==> src/rtl/state_monitor_multi.sv <==
// Multi-channel input monitor: each channel's stable state follows its raw input only after the
// change has persisted for delay_sel*SCALE cycles; reports pulses, sticky flags and counters.
module state_monitor_multi #(
    parameter int unsigned WIDTH = 8,
    parameter int unsigned DLY_W = 4,
    parameter int unsigned SCALE = 10000,
    parameter int unsigned CNT_W = 18
) (
    input  logic             i_clk,
    input  logic             i_rst_n,
    input  logic             i_ena,
    input  logic [WIDTH-1:0] i_in_raw,
    input  logic [DLY_W-1:0] i_delay_sel,
    input  logic             i_bypass,
    input  logic [WIDTH-1:0] i_flag_clr,
    input  logic             i_cnt_clr,
    output logic [WIDTH-1:0] o_stable,
    output logic [WIDTH-1:0] o_chg_pulse,
    output logic [WIDTH-1:0] o_chg_sticky,
    output logic [WIDTH-1:0] o_settling,
    output logic [7:0]       o_event_count,
    output logic [7:0]       o_glitch_count
);

    localparam logic [0:0] ST_IDLE   = 1'b0;
    localparam logic [0:0] ST_SETTLE = 1'b1;
    localparam int unsigned PW = $clog2(WIDTH + 1);

    logic [WIDTH-1:0] r_in_q;
    logic [WIDTH-1:0] r_stable;
    logic [WIDTH-1:0] r_chg_pulse;
    logic [WIDTH-1:0] r_chg_sticky;
    logic [WIDTH-1:0] r_state;
    logic [CNT_W-1:0] r_cnt [WIDTH];
    logic [7:0]       r_event_count;
    logic [7:0]       r_glitch_count;

    logic [WIDTH-1:0] w_state_d;
    logic [WIDTH-1:0] w_stable_d;
    logic [WIDTH-1:0] w_accept;
    logic [WIDTH-1:0] w_glitch;
    logic [CNT_W-1:0] w_cnt_d [WIDTH];
    logic [CNT_W-1:0] w_load;

    function automatic logic [PW-1:0] popcount(input logic [WIDTH-1:0] v);
        logic [PW-1:0] n;
        n = '0;
        for (int i = 0; i < WIDTH; i++) begin
            n = n + PW'(v[i]);
        end
        return n;
    endfunction

    function automatic logic [7:0] sat_add(input logic [7:0] c, input logic [PW-1:0] p);
        logic [PW+8:0] s;
        s = (PW + 9)'(c) + (PW + 9)'(p);
        return (s > (PW + 9)'(255)) ? 8'hFF : s[7:0];
    endfunction

    assign w_load = CNT_W'(i_delay_sel) * CNT_W'(SCALE);

    always_comb begin
        w_state_d  = r_state;
        w_stable_d = r_stable;
        w_cnt_d    = r_cnt;
        w_accept   = '0;
        w_glitch   = '0;
        for (int i = 0; i < WIDTH; i++) begin
            if (i_bypass) begin
                w_state_d[i]  = ST_IDLE;
                w_stable_d[i] = r_in_q[i];
                w_accept[i]   = r_in_q[i] ^ r_stable[i];
            end else if (r_state[i] == ST_IDLE) begin
                if (r_in_q[i] != r_stable[i]) begin
                    w_state_d[i] = ST_SETTLE;
                    w_cnt_d[i]   = w_load;
                end
            end else if (r_in_q[i] == r_stable[i]) begin
                // Input returned to the stable value before the settle time expired
                w_glitch[i]  = 1'b1;
                w_state_d[i] = ST_IDLE;
            end else if (r_cnt[i] == '0) begin
                w_accept[i]   = 1'b1;
                w_stable_d[i] = r_in_q[i];
                w_state_d[i]  = ST_IDLE;
            end else begin
                w_cnt_d[i] = r_cnt[i] - 1'b1;
            end
        end
    end

    always_ff @(posedge i_clk) begin
        if (!i_rst_n) begin
            r_in_q         <= '0;
            r_stable       <= '0;
            r_chg_pulse    <= '0;
            r_chg_sticky   <= '0;
            r_state        <= '0;
            r_event_count  <= '0;
            r_glitch_count <= '0;
            for (int i = 0; i < WIDTH; i++) begin
                r_cnt[i] <= '0;
            end
        end else begin
            r_in_q <= i_in_raw;
            if (i_ena) begin
                r_state      <= w_state_d;
                r_cnt        <= w_cnt_d;
                r_stable     <= w_stable_d;
                r_chg_pulse  <= w_accept;
                r_chg_sticky <= (r_chg_sticky & ~i_flag_clr) | w_accept;
                if (i_cnt_clr) begin
                    r_event_count  <= '0;
                    r_glitch_count <= '0;
                end else begin
                    r_event_count  <= sat_add(r_event_count, popcount(w_accept));
                    r_glitch_count <= sat_add(r_glitch_count, popcount(w_glitch));
                end
            end else begin
                r_chg_pulse <= '0;
            end
        end
    end

    assign o_stable       = r_stable;
    assign o_chg_pulse    = r_chg_pulse;
    assign o_chg_sticky   = r_chg_sticky;
    assign o_settling     = r_state;
    assign o_event_count  = r_event_count;
    assign o_glitch_count = r_glitch_count;

endmodule

==> config.mk <==
export PLATFORM = asap7
export DESIGN_NAME = state_monitor_multi
export DESIGN_NICKNAME = d
export VERILOG_FILES = /design/src/rtl/state_monitor_multi.sv
export SDC_FILE = /design/constraint.sdc
export NUM_CORES = 1
export LEC_CHECK = 0
export BUFFER_PORTS_ARGS = -buffer_cell BUFx2_ASAP7_75t_R
export CORE_ASPECT_RATIO = 0.9
export CORE_MARGIN = 1.2
export CORE_UTILIZATION = 60
export CORNER = BC
export DETAILED_ROUTE_END_ITERATION = 8
export HOLD_SLACK_MARGIN = 5.0
export PLACE_DENSITY_LB_ADDON = 0.05
export RECOVER_POWER = 50
export SLEW_MARGIN = 10
export SYNTH_ARGS = -nofsm -noshare
export SYNTH_HDL_FRONTEND = slang
export SYNTH_SLANG_ARGS = --single-unit
export TNS_END_PERCENT = 5
==> constraint.sdc <==
# times in ps, capacitances in fF
create_clock -name i_clk -period 720 [get_ports i_clk]
set_input_delay 144 -clock i_clk [delete_from_list [all_inputs] [get_ports i_clk]]
set_output_delay 144 -clock i_clk [all_outputs]
set_load 3 [all_outputs]
==> results by group, run 1 <==
Synth
  – Post-synthesis register bit count: 200
  – Synth area leader: DFFHQNx1
  – Leading cell types by count after synthesis: DFFHQNx1 (200), INVx1 (187), AO21x1 (133), AND3x1 (125), AND2x2 (101)
  – Yosys top cell area share: 31.6%
  – Sequential area share after synthesis: 31.6%
  – Synth area leaders: DFFHQNx1 (32%), AO21x1 (6.3%), AND3x1 (5.9%)
  – Ys flop type: DFFHQNx1
  – Post-Syn Area: 185 µm²
  – Ys Warns: 1
  – Syn Area/Cell: 0.119 µm²
  – Fraction of registers with async set/reset: 0%
  – Gate Count Post-Synth: 1,548
  – Syn_nets: 1,585
  – Count of cell types in the netlist: 42
  – Top-count cell post-synth: DFFHQNx1

Timing
  – Fmax: 1520 MHz
  – Final setup fails: 0
  – Skew final: 6.02 ps
  – WHS: 40.3 ps
  – RSZ-0062 raised after global routing: no
  – Final Max Slew Viols: 0
  – Tcrit/Tclk final: 91.5%
  – Slew @ Worst Pin: 255 ps
  – Slew HR: 20.3%
  – Final Hold Fails: 0
  – Setup TNS: 0 ps
  – Final Worst Setup Slack: 61.3 ps
  – Fin crit period: 659 ps

Critical path
  – FF-to-FF setup slack: 61 ps
  – Critical-path maximum fanout: 11
  – Top delay family on crit path: adder cells
  – CP arrival: 721 ps
  – Crit path buf inv count: 4
  – Worst path slowest cell: FAx1
  – Setup CP Type: register to register
  – Required time worst endpoint: 783 ps
  – Most used cell, CP: FAx1
  – Slowest stage delay, CP: 78 ps
  – Worst setup SP type: register
  – CP Cell Sequence: AND3x1 > AND4x1 > AND5x1 > OA21x2 > INVx1 > FAx1 > FAx1 > INVx1 > FAx1 > INVx1 > FAx1 > FAx1 > INVx1 > MAJx2 > NOR2x1 > OA211x2 > OA21x2
  – CP endpoint kind: register

Clock network
  – # H-tree levels: 4
  – Root Buffer: BUFx4
  – CTS tree: built
  – Clock Sinks: 200
  – Worst skew pair latency: 68 ps
  – Hold_buf cts: 0
  – # Post-CTS Setup Buffers: 0
  – Cts repair resizes: 0
  – Num CTS Buffers: 17
  – Clock Path Buffers: 2
  – Clock-pin slew on the worst setup and hold paths: 14 ps

Power and ir drop
  – Seq pwr share: 42.5%
  – Leakage: 129 nW
  – Sw Pwr: 0.324 mW
  – Clock network fraction of total power: 34.0%
  – Peak supply drop: 2440 µV
  – Int Pwr: 0.760 mW
  – Pwr/cell area: 5640 nW/µm²
  – Total power: 1.08 mW
  – Switching part of the total: 29.9%
  – Comb pwr share: 23.4%

Finish
  – Final core occ: 63.4%
  – FF+latch area: 58.3 µm²
  – Synthesis-to-finish area growth: 4.02%
  – Multi-input logic area: 110 µm²
  – Share of cells above drive strength 1: 26.5%
  – Final instance area: 192 µm²
  – Diodes inserted: 0
  – Nets: 1,578
  – # fillers: 1,683
  – Layout Cells excl Fill: 1,676

Detailed routing
  – Drt via density: 8.38
  – Routed via count: 14,051
  – DR DRC count: 0
  – First-pass iteration count of the detailed router: 5
  – First DRT Iteration DRCs: 410
  – Final ANT Viol Nets: 0
  – Final wirelength: 3880 µm
  – Avg WL per Cell: 2.31 µm

Global routing
  – Largest net degree at the start of global routing: 89
  – GRT overflow: 0
  – Overall Global Routing Usage: 11.7%
  – First-pass GRT wire length: 6180 µm
  – Number of global-route vias before repair: 12,488

Placement
  – Placed insts: 1,644
  – DP Area: 187 µm²
  – Placer's final routability congestion estimate: 0.575
  – Place WS: 74.9 ps
  – Port buffer count: 72
  – Dpl hpwl: 2570 µm

Die
  – Die height: 19.0 µm
  – IO Pins: 73
  – Initial Utilization: 60.9%
  – Num rows: 61
  – Core box area: 303 µm²
  – Die area: 398 µm²
  – Die X: 20.9 µm

Worst hold path
  – Hold Crit Class: register to register

Run status
  – Outcome: finished, final reports clean

Job
  – Max Cap Viol: 0
## power groups by stage
stage          clock network (mW)  logic [mW]  registers (mW)
6_report                    0.369       0.254           0.461
5_1_grt                     0.382       0.265           0.462
4_1_cts                     0.371       0.254           0.461
3_5_place_dp                    0       0.253           0.475
3_3_place_gp                    0       0.251           0.475
2_1_floorplan                   0       0.230           0.470
## layer usage
| layer | routed length (µm) | share of wire [%] | global-route usage [%] | up-vias |
|---|---|---|---|---|
| M7 | 0 | 0 | 0 | - |
| M6 | 0 | 0 | 0 | 0 |
| M5 | 82 | 2.1 | 2.32 | 0 |
| M4 | 350 | 9.0 | 2.24 | 92 |
| M3 | 1900 | 49 | 23.3 | 775 |
| M2 | 1540 | 40 | 29.1 | 7700 |
| M1 | - | - | - | 5484 |
## worst paths after layout
kind	startpoint	to	cells after the start
worst max-delay path	r_cnt[126]	o_event_count[0]	17
worst max register to register	r_cnt[126]	o_event_count[0]	17
worst min register to register	o_event_count[7]	o_event_count[7]	1
worst min-delay path	o_event_count[7]	o_event_count[7]	1
## layout by cell type, fill, tap and decap left out, types with 17 or more instances in the layout
master / count
NOR2x1: 70
AO32x1: 41
AND5x1: 34
OA211x2: 32
INVx1: 187
BUFx2: 82
OAI21x1: 35
AND3x1: 125
AO21x1: 133
AND4x1: 57
DFFHQNx1: 200
AOI21x1: 46
OA21x2: 95
NAND2x1: 60
OR3x1: 37
OR4x1: 17
OR2x2: 17
AO22x1: 51
AND2x2: 101
## state kept, by name, indices dropped and copies added (netlist names)
| name | count |
|---|---|
| o_chg_pulse | 8 |
| o_chg_sticky | 8 |
| o_event_count | 8 |
| o_glitch_count | 8 |
| o_settling | 8 |
| o_stable | 8 |
| r_cnt | 144 |
| r_in_q | 8 |
## final cells by class
cell class / instances / share of cell area (%)
Multi-Input combinational cell: 1051 / 57.1
Clock inverter: 5 / 0.478
Sequential cell: 200 / 30.3
Clock buffer: 27 / 2.72
Tap cell: 122 / 1.85
Inverter: 187 / 4.26
Timing Repair Buffer: 84 / 3.26
## cells by family after synthesis
family / after synthesis / share of synthesized area [%]
buf+inv: 297 / 8.93
fa+ha+maj: 18 / 1.75
xor+xnor: 23 / 2.00
simple gates: 540 / 27.7
flops: 200 / 31.6
compound gates: 470 / 28.0
(Power assumes the default switching activity.)
==> run 2: changes to the inputs <==
--- a/config.mk
+++ b/config.mk
@@ -13,5 +13,5 @@
 export DETAILED_ROUTE_END_ITERATION = 8
 export HOLD_SLACK_MARGIN = 5.0
-export PLACE_DENSITY_LB_ADDON = 0.05
+export PLACE_DENSITY = 0.8
 export RECOVER_POWER = 50
 export SLEW_MARGIN = 10
@@ -19,3 +19,2 @@
 export SYNTH_HDL_FRONTEND = slang
 export SYNTH_SLANG_ARGS = --single-unit
-export TNS_END_PERCENT = 5
==> constraint.sdc (replaced) <==
# times in ps, capacitances in fF
create_clock -name i_clk -period 720 [get_ports i_clk]
set_input_delay 0 -clock i_clk [delete_from_list [all_inputs] [get_ports i_clk]]
set_output_delay 0 -clock i_clk [all_outputs]
set_load 3 [all_outputs]
==> run 2 against run 1 <==
  * The flow now finishes with violations (max-capacitance violations, max-slew violations)
  * Total power is 0.90% lower
  * Die area is the same
  * Wire length increased by 7.2%
  * Clock-buffer cell count shrank 6
==> results by group, run 2 (same netlist as run 1, synthesis figures left out) <==
Die
  – Num rows: 61 (unchanged)
  – Die X: 20.9 µm (unchanged)
  – Core box area: 303 µm² (unchanged)
  – IO Pins: 73 (unchanged)
  – Die height: 19.0 µm (unchanged)
  – Die area: 398 µm² (unchanged)
  – Initial Utilization: 60.9% (unchanged)

Clock network
  – CTS tree: built
  – Worst skew pair latency: 67 ps (about the same)
  – Clock Sinks: 200 (unchanged)
  – Clock-pin slew on the worst setup and hold paths: 19 ps (+4 ps)
  – Clock Path Buffers: 2 (unchanged)
  – Num CTS Buffers: 17 (unchanged)
  – Root Buffer: BUFx4
  – # H-tree levels: 4 (unchanged)

Job
  – Max Cap Viol: 1 (+1)

Global routing
  – GRT overflow: 0 (unchanged)
  – Number of global-route vias before repair: 13,166 (+5.4%)
  – First-pass GRT wire length: 6530 µm (+5.7%)
  – Overall Global Routing Usage: 12.4% (+0.67 points)
  – Largest net degree at the start of global routing: 165 (+85%)

Finish
  – Final core occ: 65.8% (+2.4 points)
  – Nets: 1,690 (+7.1%)
  – Synthesis-to-finish area growth: 8.02%
  – Share of cells above drive strength 1: 31.4% (+4.9 points)
  – Number of flip-flops in the largest register: 144 (unchanged)
  – Diodes inserted: 0 (unchanged)
  – # fillers: 1,516 (-9.9%)
  – Largest register by flop count: r_cnt
  – Layout Cells excl Fill: 1,785 (+6.5%)
  – Most frequent cells in the layout: DFFHQNx1 (200), BUFx2 (191), INVx1 (187)
  – Commonest non-fill, non-tap cell in the layout: DFFHQNx1

Run status
  – Failing checks: max-capacitance violations, max-slew violations
  – Outcome: finished, violations left

Timing
  – Fin crit period: 650 ps (-8.86 ps)
  – Slew @ Worst Pin: 408 ps (+152 ps)
  – Skew final: 6.18 ps (+0.155 ps)
  – Final setup fails: 0 (unchanged)
  – Final Max Slew Viols: 165 (+165)
  – Fmax: 1540 MHz (+1.4%)
  – Final Worst Setup Slack: 70.1 ps (+8.86 ps)
  – Tcrit/Tclk final: 90.3% (-1.2 points)
  – RSZ-0062 raised after global routing: no
  – Slew HR: -27.3% (-48 points)
  – Final Hold Fails: 0 (unchanged)
  – Setup TNS: 0 ps (unchanged)

Detailed routing
  – First DRT Iteration DRCs: 484 (+18%)
  – Drt via density: 8.40 (+0.20%)
  – Routed via count: 14,995 (+6.7%)
  – DR DRC count: 0 (unchanged)
  – Final ANT Viol Nets: 0 (unchanged)
  – Avg WL per Cell: 2.33 µm (+0.65%)
  – Final wirelength: 4160 µm (+7.2%)
  – First-pass iteration count of the detailed router: 4 (-1)

Power and ir drop
  – Leakage: 134 nW (+3.8%)
  – Sw Pwr: 0.330 mW (+2.0%)
  – Switching part of the total: 30.7% (+0.86 points)
  – Pwr/cell area: 5380 nW/µm² (-4.6%)
  – Seq pwr share: 42.9% (+0.4 points)
  – Clock network fraction of total power: 31.9% (-2.1 points)
  – Total power: 1.07 mW (-0.90%)
  – Int Pwr: 0.744 mW (-2.1%)
  – Peak supply drop: 2130 µV (-12%)
  – Comb pwr share: 25.2% (+1.8 points)

Placement
  – Place WS: 72.3 ps (-2.59 ps)
  – Placed insts: 1,643 (-0.061%)
  – Placer's final routability congestion estimate: 0.577 (+0.37%)
  – Dpl hpwl: 2560 µm (-0.31%)
  – Port buffer count: 72 (unchanged)

Critical path
  – R2R cell count: 17 (unchanged)
  – CP arrival: 704 ps (-17 ps)
  – Worst setup SP type: register
  – Required time worst endpoint: 774 ps (-9 ps)
  – Critical-path maximum fanout: 11 (unchanged)
  – CP endpoint kind: register
  – Setup CP Type: register to register

Worst hold path
  – Hold Crit Class: input pin to register
  – Hold Crit Depth: 8 (+7)
-- run 2: what timing repair did --
action,CTS,global route
gates resized for setup,0,0
setup endpoints to repair,0,0
hold buffers,112,1
setup buffers,0,0
endpoints found under the hold margin,110,2
-- run 2: layout make-up --
type                            count  area, µm²  area share, %
Multi-Input combinational cell   1051        110           55.1
Clock buffer                       21       4.39           2.20
Timing Repair Buffer              196       14.4           7.24
Clock inverter                      8      0.758          0.380
Tap cell                          122       3.56           1.78
Inverter                          187       8.18           4.10
Sequential cell                   200       58.3           29.2
-- run 2: final timing paths --
| check | start | end | slack (ps) |
|---|---|---|---|
| max reg2reg | r_cnt[126] | o_event_count[6] | 70 |
| min | i_flag_clr[4] | o_chg_sticky[4] | 8 |
| max | r_cnt[126] | o_event_count[6] | 70 |
| min reg2reg | o_event_count[7] | o_event_count[7] | 39 |
-- run 2: worst max-delay path, cell delays in order, from the launching register on --
cell	delay, ps
DFFHQNx1	53
AND3x1	42
AND4x1	51
AND5x2	42
OA21x2	25
INVx1	12
FAx1	42
FAx1	75
INVx1	13
FAx1	82
INVx1	15
FAx1	40
FAx1	38
INVx1	13
MAJx2	29
OR4x1	32
OAI21x1	10
AND3x1	20
-- run 2: metal layers --
layer / part of all wire, % / routed length [µm] / global-route usage (%)
M2: 37 / 1520 / 30.6
M3: 49 / 2050 / 25.1
M4: 12 / 513 / 2.57
M5: 1.6 / 65 / 1.91
M6: 0.024 / 1 / 0
M7: 0 / 0 / 0
-- run 2: power groups by stage --
stage | logic (mW) | registers, mW | clock network, mW
final | 0.271 | 0.461 | 0.343
after global routing | 0.281 | 0.461 | 0.355
after CTS | 0.267 | 0.461 | 0.343
after detailed placement | 0.253 | 0.474 | 0
after global placement | 0.250 | 0.474 | 0
after floorplan | 0.230 | 0.470 | 0
-- run 2: metrics by stage --
stage,area [µm²],hold WS [ps]
3_5_place_dp,186,14.0
4_1_cts,200,5.04
3_3_place_gp,186,13.8
6_report,200,8.00
5_1_grt,200,5.82
2_1_floorplan,185,2.15
==> run 3: changes to the inputs <==
- CAP_MARGIN: not set -> 10
- CORE_ASPECT_RATIO: 0.9 -> not set
==> run 3 against run 2 <==
  * The run now ends clean
  * Sequential share of layout area hardly changed
  * Critical path depth stayed put
  * Worst setup slack worse by 11 ps
  * Total power rose by 4.1%
  * Maximum frequency fell by 1.7%
  * Via count down 1.8%
  * Sequential cell count stayed put
  * Die area about the same
  * Sequential power about the same
  * Core utilization up 0.25 points
  * Clock power increased by 14%
  * Largest power group unchanged
==> results by group, run 3 (same netlist as run 1, synthesis figures left out) <==
Run status
  – Outcome: finished, final reports clean

Timing
  – Fmax: 1510 MHz (-1.7%)
  – Slew HR: 23.2% (+51 points)
  – WHS: 8.38 ps (+0.385 ps)
  – Setup TNS: 0 ps (unchanged)
  – Fin crit period: 661 ps (+11.0 ps)
  – Slew @ Worst Pin: 246 ps (-162 ps)
  – Final Max Slew Viols: 0 (-100%)
  – Skew final: 4.96 ps (-1.22 ps)
  – Final Hold Fails: 0 (unchanged)
  – Tcrit/Tclk final: 91.8% (+1.5 points)
  – Final setup fails: 0 (unchanged)
  – RSZ-0062 raised after global routing: no
  – Final Worst Setup Slack: 59.2 ps (-11.0 ps)

Clock network
  – Worst skew pair latency: 65 ps (about the same)
  – Num CTS Buffers: 17 (unchanged)
  – Root Buffer: BUFx4
  – Clock-pin slew on the worst setup and hold paths: 15 ps (-3 ps)
  – CTS tree: built
  – Clock Sinks: 200 (unchanged)
  – Clock Path Buffers: 2 (unchanged)
  – # H-tree levels: 4 (unchanged)
  – # Post-CTS Setup Buffers: 0 (unchanged)

Detailed routing
  – Final ANT Viol Nets: 0 (unchanged)
  – Final wirelength: 4030 µm (-3.1%)
  – DR WL M4: 531 µm (+3.5%)
  – Uppermost layer routed: M6
  – Routed via count: 14,718 (-1.8%)
  – First-pass iteration count of the detailed router: 6 (+2)
  – First DRT Iteration DRCs: 408 (-16%)
  – Drt via density: 8.24 (-1.9%)
  – DR DRC count: 0 (unchanged)
  – Wl on M2: 1470 µm (-3.6%)
  – M3 Routed Length: 1960 µm (-4.7%)
  – Avg WL per Cell: 2.25 µm (-3.2%)

Finish
  – Diodes inserted: 0 (unchanged)
  – Largest register by flop count: r_cnt
  – Synthesis-to-finish area growth: 8.10% (about the same)
  – Commonest non-fill, non-tap cell in the layout: DFFHQNx1
  – Share of cells above drive strength 1: 30.9% (-0.51 points)
  – Nets: 1,683 (-0.41%)
  – Most frequent cells in the layout: DFFHQNx1 (200), INVx1 (187), BUFx2 (186)
  – Number of flip-flops in the largest register: 144 (unchanged)

Critical path
  – R2R cell count: 17 (unchanged)
  – Most used cell, CP: FAx1
  – Critical Path Stages: 17 (unchanged)
  – Critical-path maximum fanout: 11 (unchanged)
  – Top delay family on crit path: adder cells
  – Setup CP Type: register to register
  – Slowest stage delay, CP: 80 ps (-2 ps)
  – CP endpoint kind: register
  – CP Cell Sequence: AND3x1 > AND4x1 > AND5x1 > OA21x2 > INVx1 > FAx1 > FAx1 > INVx1 > FAx1 > INVx1 > FAx1 > FAx1 > INVx1 > MAJx2 > NOR2x1 > OA211x2 > OA21x2
  – Worst path slowest cell: FAx1
  – Crit path buf inv count: 4 (unchanged)
  – CP arrival: 722 ps (+18 ps)
  – Worst setup SP type: register
  – Required time worst endpoint: 781 ps (+7 ps)

Die
  – Die X: 20.0 µm (-4.5%)
  – Core box area: 302 µm² (-0.31%)
  – Num rows: 64 (+4.9%)
  – Initial Utilization: 61.1% (+0.19 points)
  – Die area: 398 µm² (about the same)
  – Die height: 20.0 µm (+4.7%)
  – IO Pins: 73 (unchanged)

Global routing
  – First-pass GRT wire length: 6350 µm (-2.8%)
  – Largest net degree at the start of global routing: 94 (-43%)
  – Overall Global Routing Usage: 11.9% (-0.51 points)
  – Number of global-route vias before repair: 12,706 (-3.5%)
  – GRT overflow: 0 (unchanged)

Worst hold path
  – Hold Crit Depth: 4 (-4)
  – Hold Crit Class: input pin to register

Power and ir drop
  – Pwr/cell area: 5600 nW/µm² (+4.1%)
  – Leakage: 135 nW (+0.30%)
  – Total power: 1.12 mW (+4.1%)
  – Peak supply drop: 1900 µV (-11%)

Placement
  – Port buffer count: 72 (unchanged)
  – Place WS: 77.4 ps (+5.11 ps)
  – Placer's final routability congestion estimate: 0.570 (-1.2%)
  – Dpl hpwl: 2560 µm (about the same)

Job
  – Max Cap Viol: 0 (-1)
run 3: worst min-delay path: cells and delay by family:
family	cells	cell delay [ps]
buffers and inverters	2	43
AOI/OAI and AO/OA	2	38
run 3: per-stage QoR:
| stage | area (µm²) | instances | util [%] |
|---|---|---|---|
| after floorplan | 185 | 1548 | - |
| after global placement | 186 | 1648 | 61.6 |
| after detailed placement | 187 | 1649 | 61.7 |
| after CTS | 201 | 1786 | 66.3 |
| after global routing | 200 | 1786 | 66.1 |
| final | 200 | 1786 | 66.1 |
run 3: worst paths after layout:
path / start / endpoint / slack (ps)
setup / recovery: r_cnt[126] / o_event_count[1] / 59
hold reg to reg: o_event_count[7] / o_event_count[7] / 40
hold / removal: i_delay_sel[0] / r_cnt[26] / 8
setup reg to reg: r_cnt[126] / o_event_count[1] / 59
run 3: area by class of cell:
class                      instances  area (µm²)
clock buffer                      26        5.73
clock inverter                     5       0.467
fill                            1510         103
inverter                         187        8.18
multi-input combinational       1051         109
sequential                       200        58.3
tap                              128        3.73
timing repair buffer             189        14.0
run 3: where the power goes:
group          switching (mW)  internal, mW  leakage [nW]
registers              0.0189         0.442          32.8
logic                   0.146         0.121          95.8
clock network           0.162         0.229          5.88
total                   0.327         0.791           135
run 3: per-layer routing:
layer	vias up	global-route usage, %
M7	-	0
M6	0	0
M5	2	2.11
M4	74	2.30
M3	1056	23.4
M2	7893	29.8
M1	5693	-
run 3: what timing repair did:
item / CTS / global route
gates resized for setup: 0 / 0
hold buffers: 106 / 0
hold endpoints to repair: 79 / 0
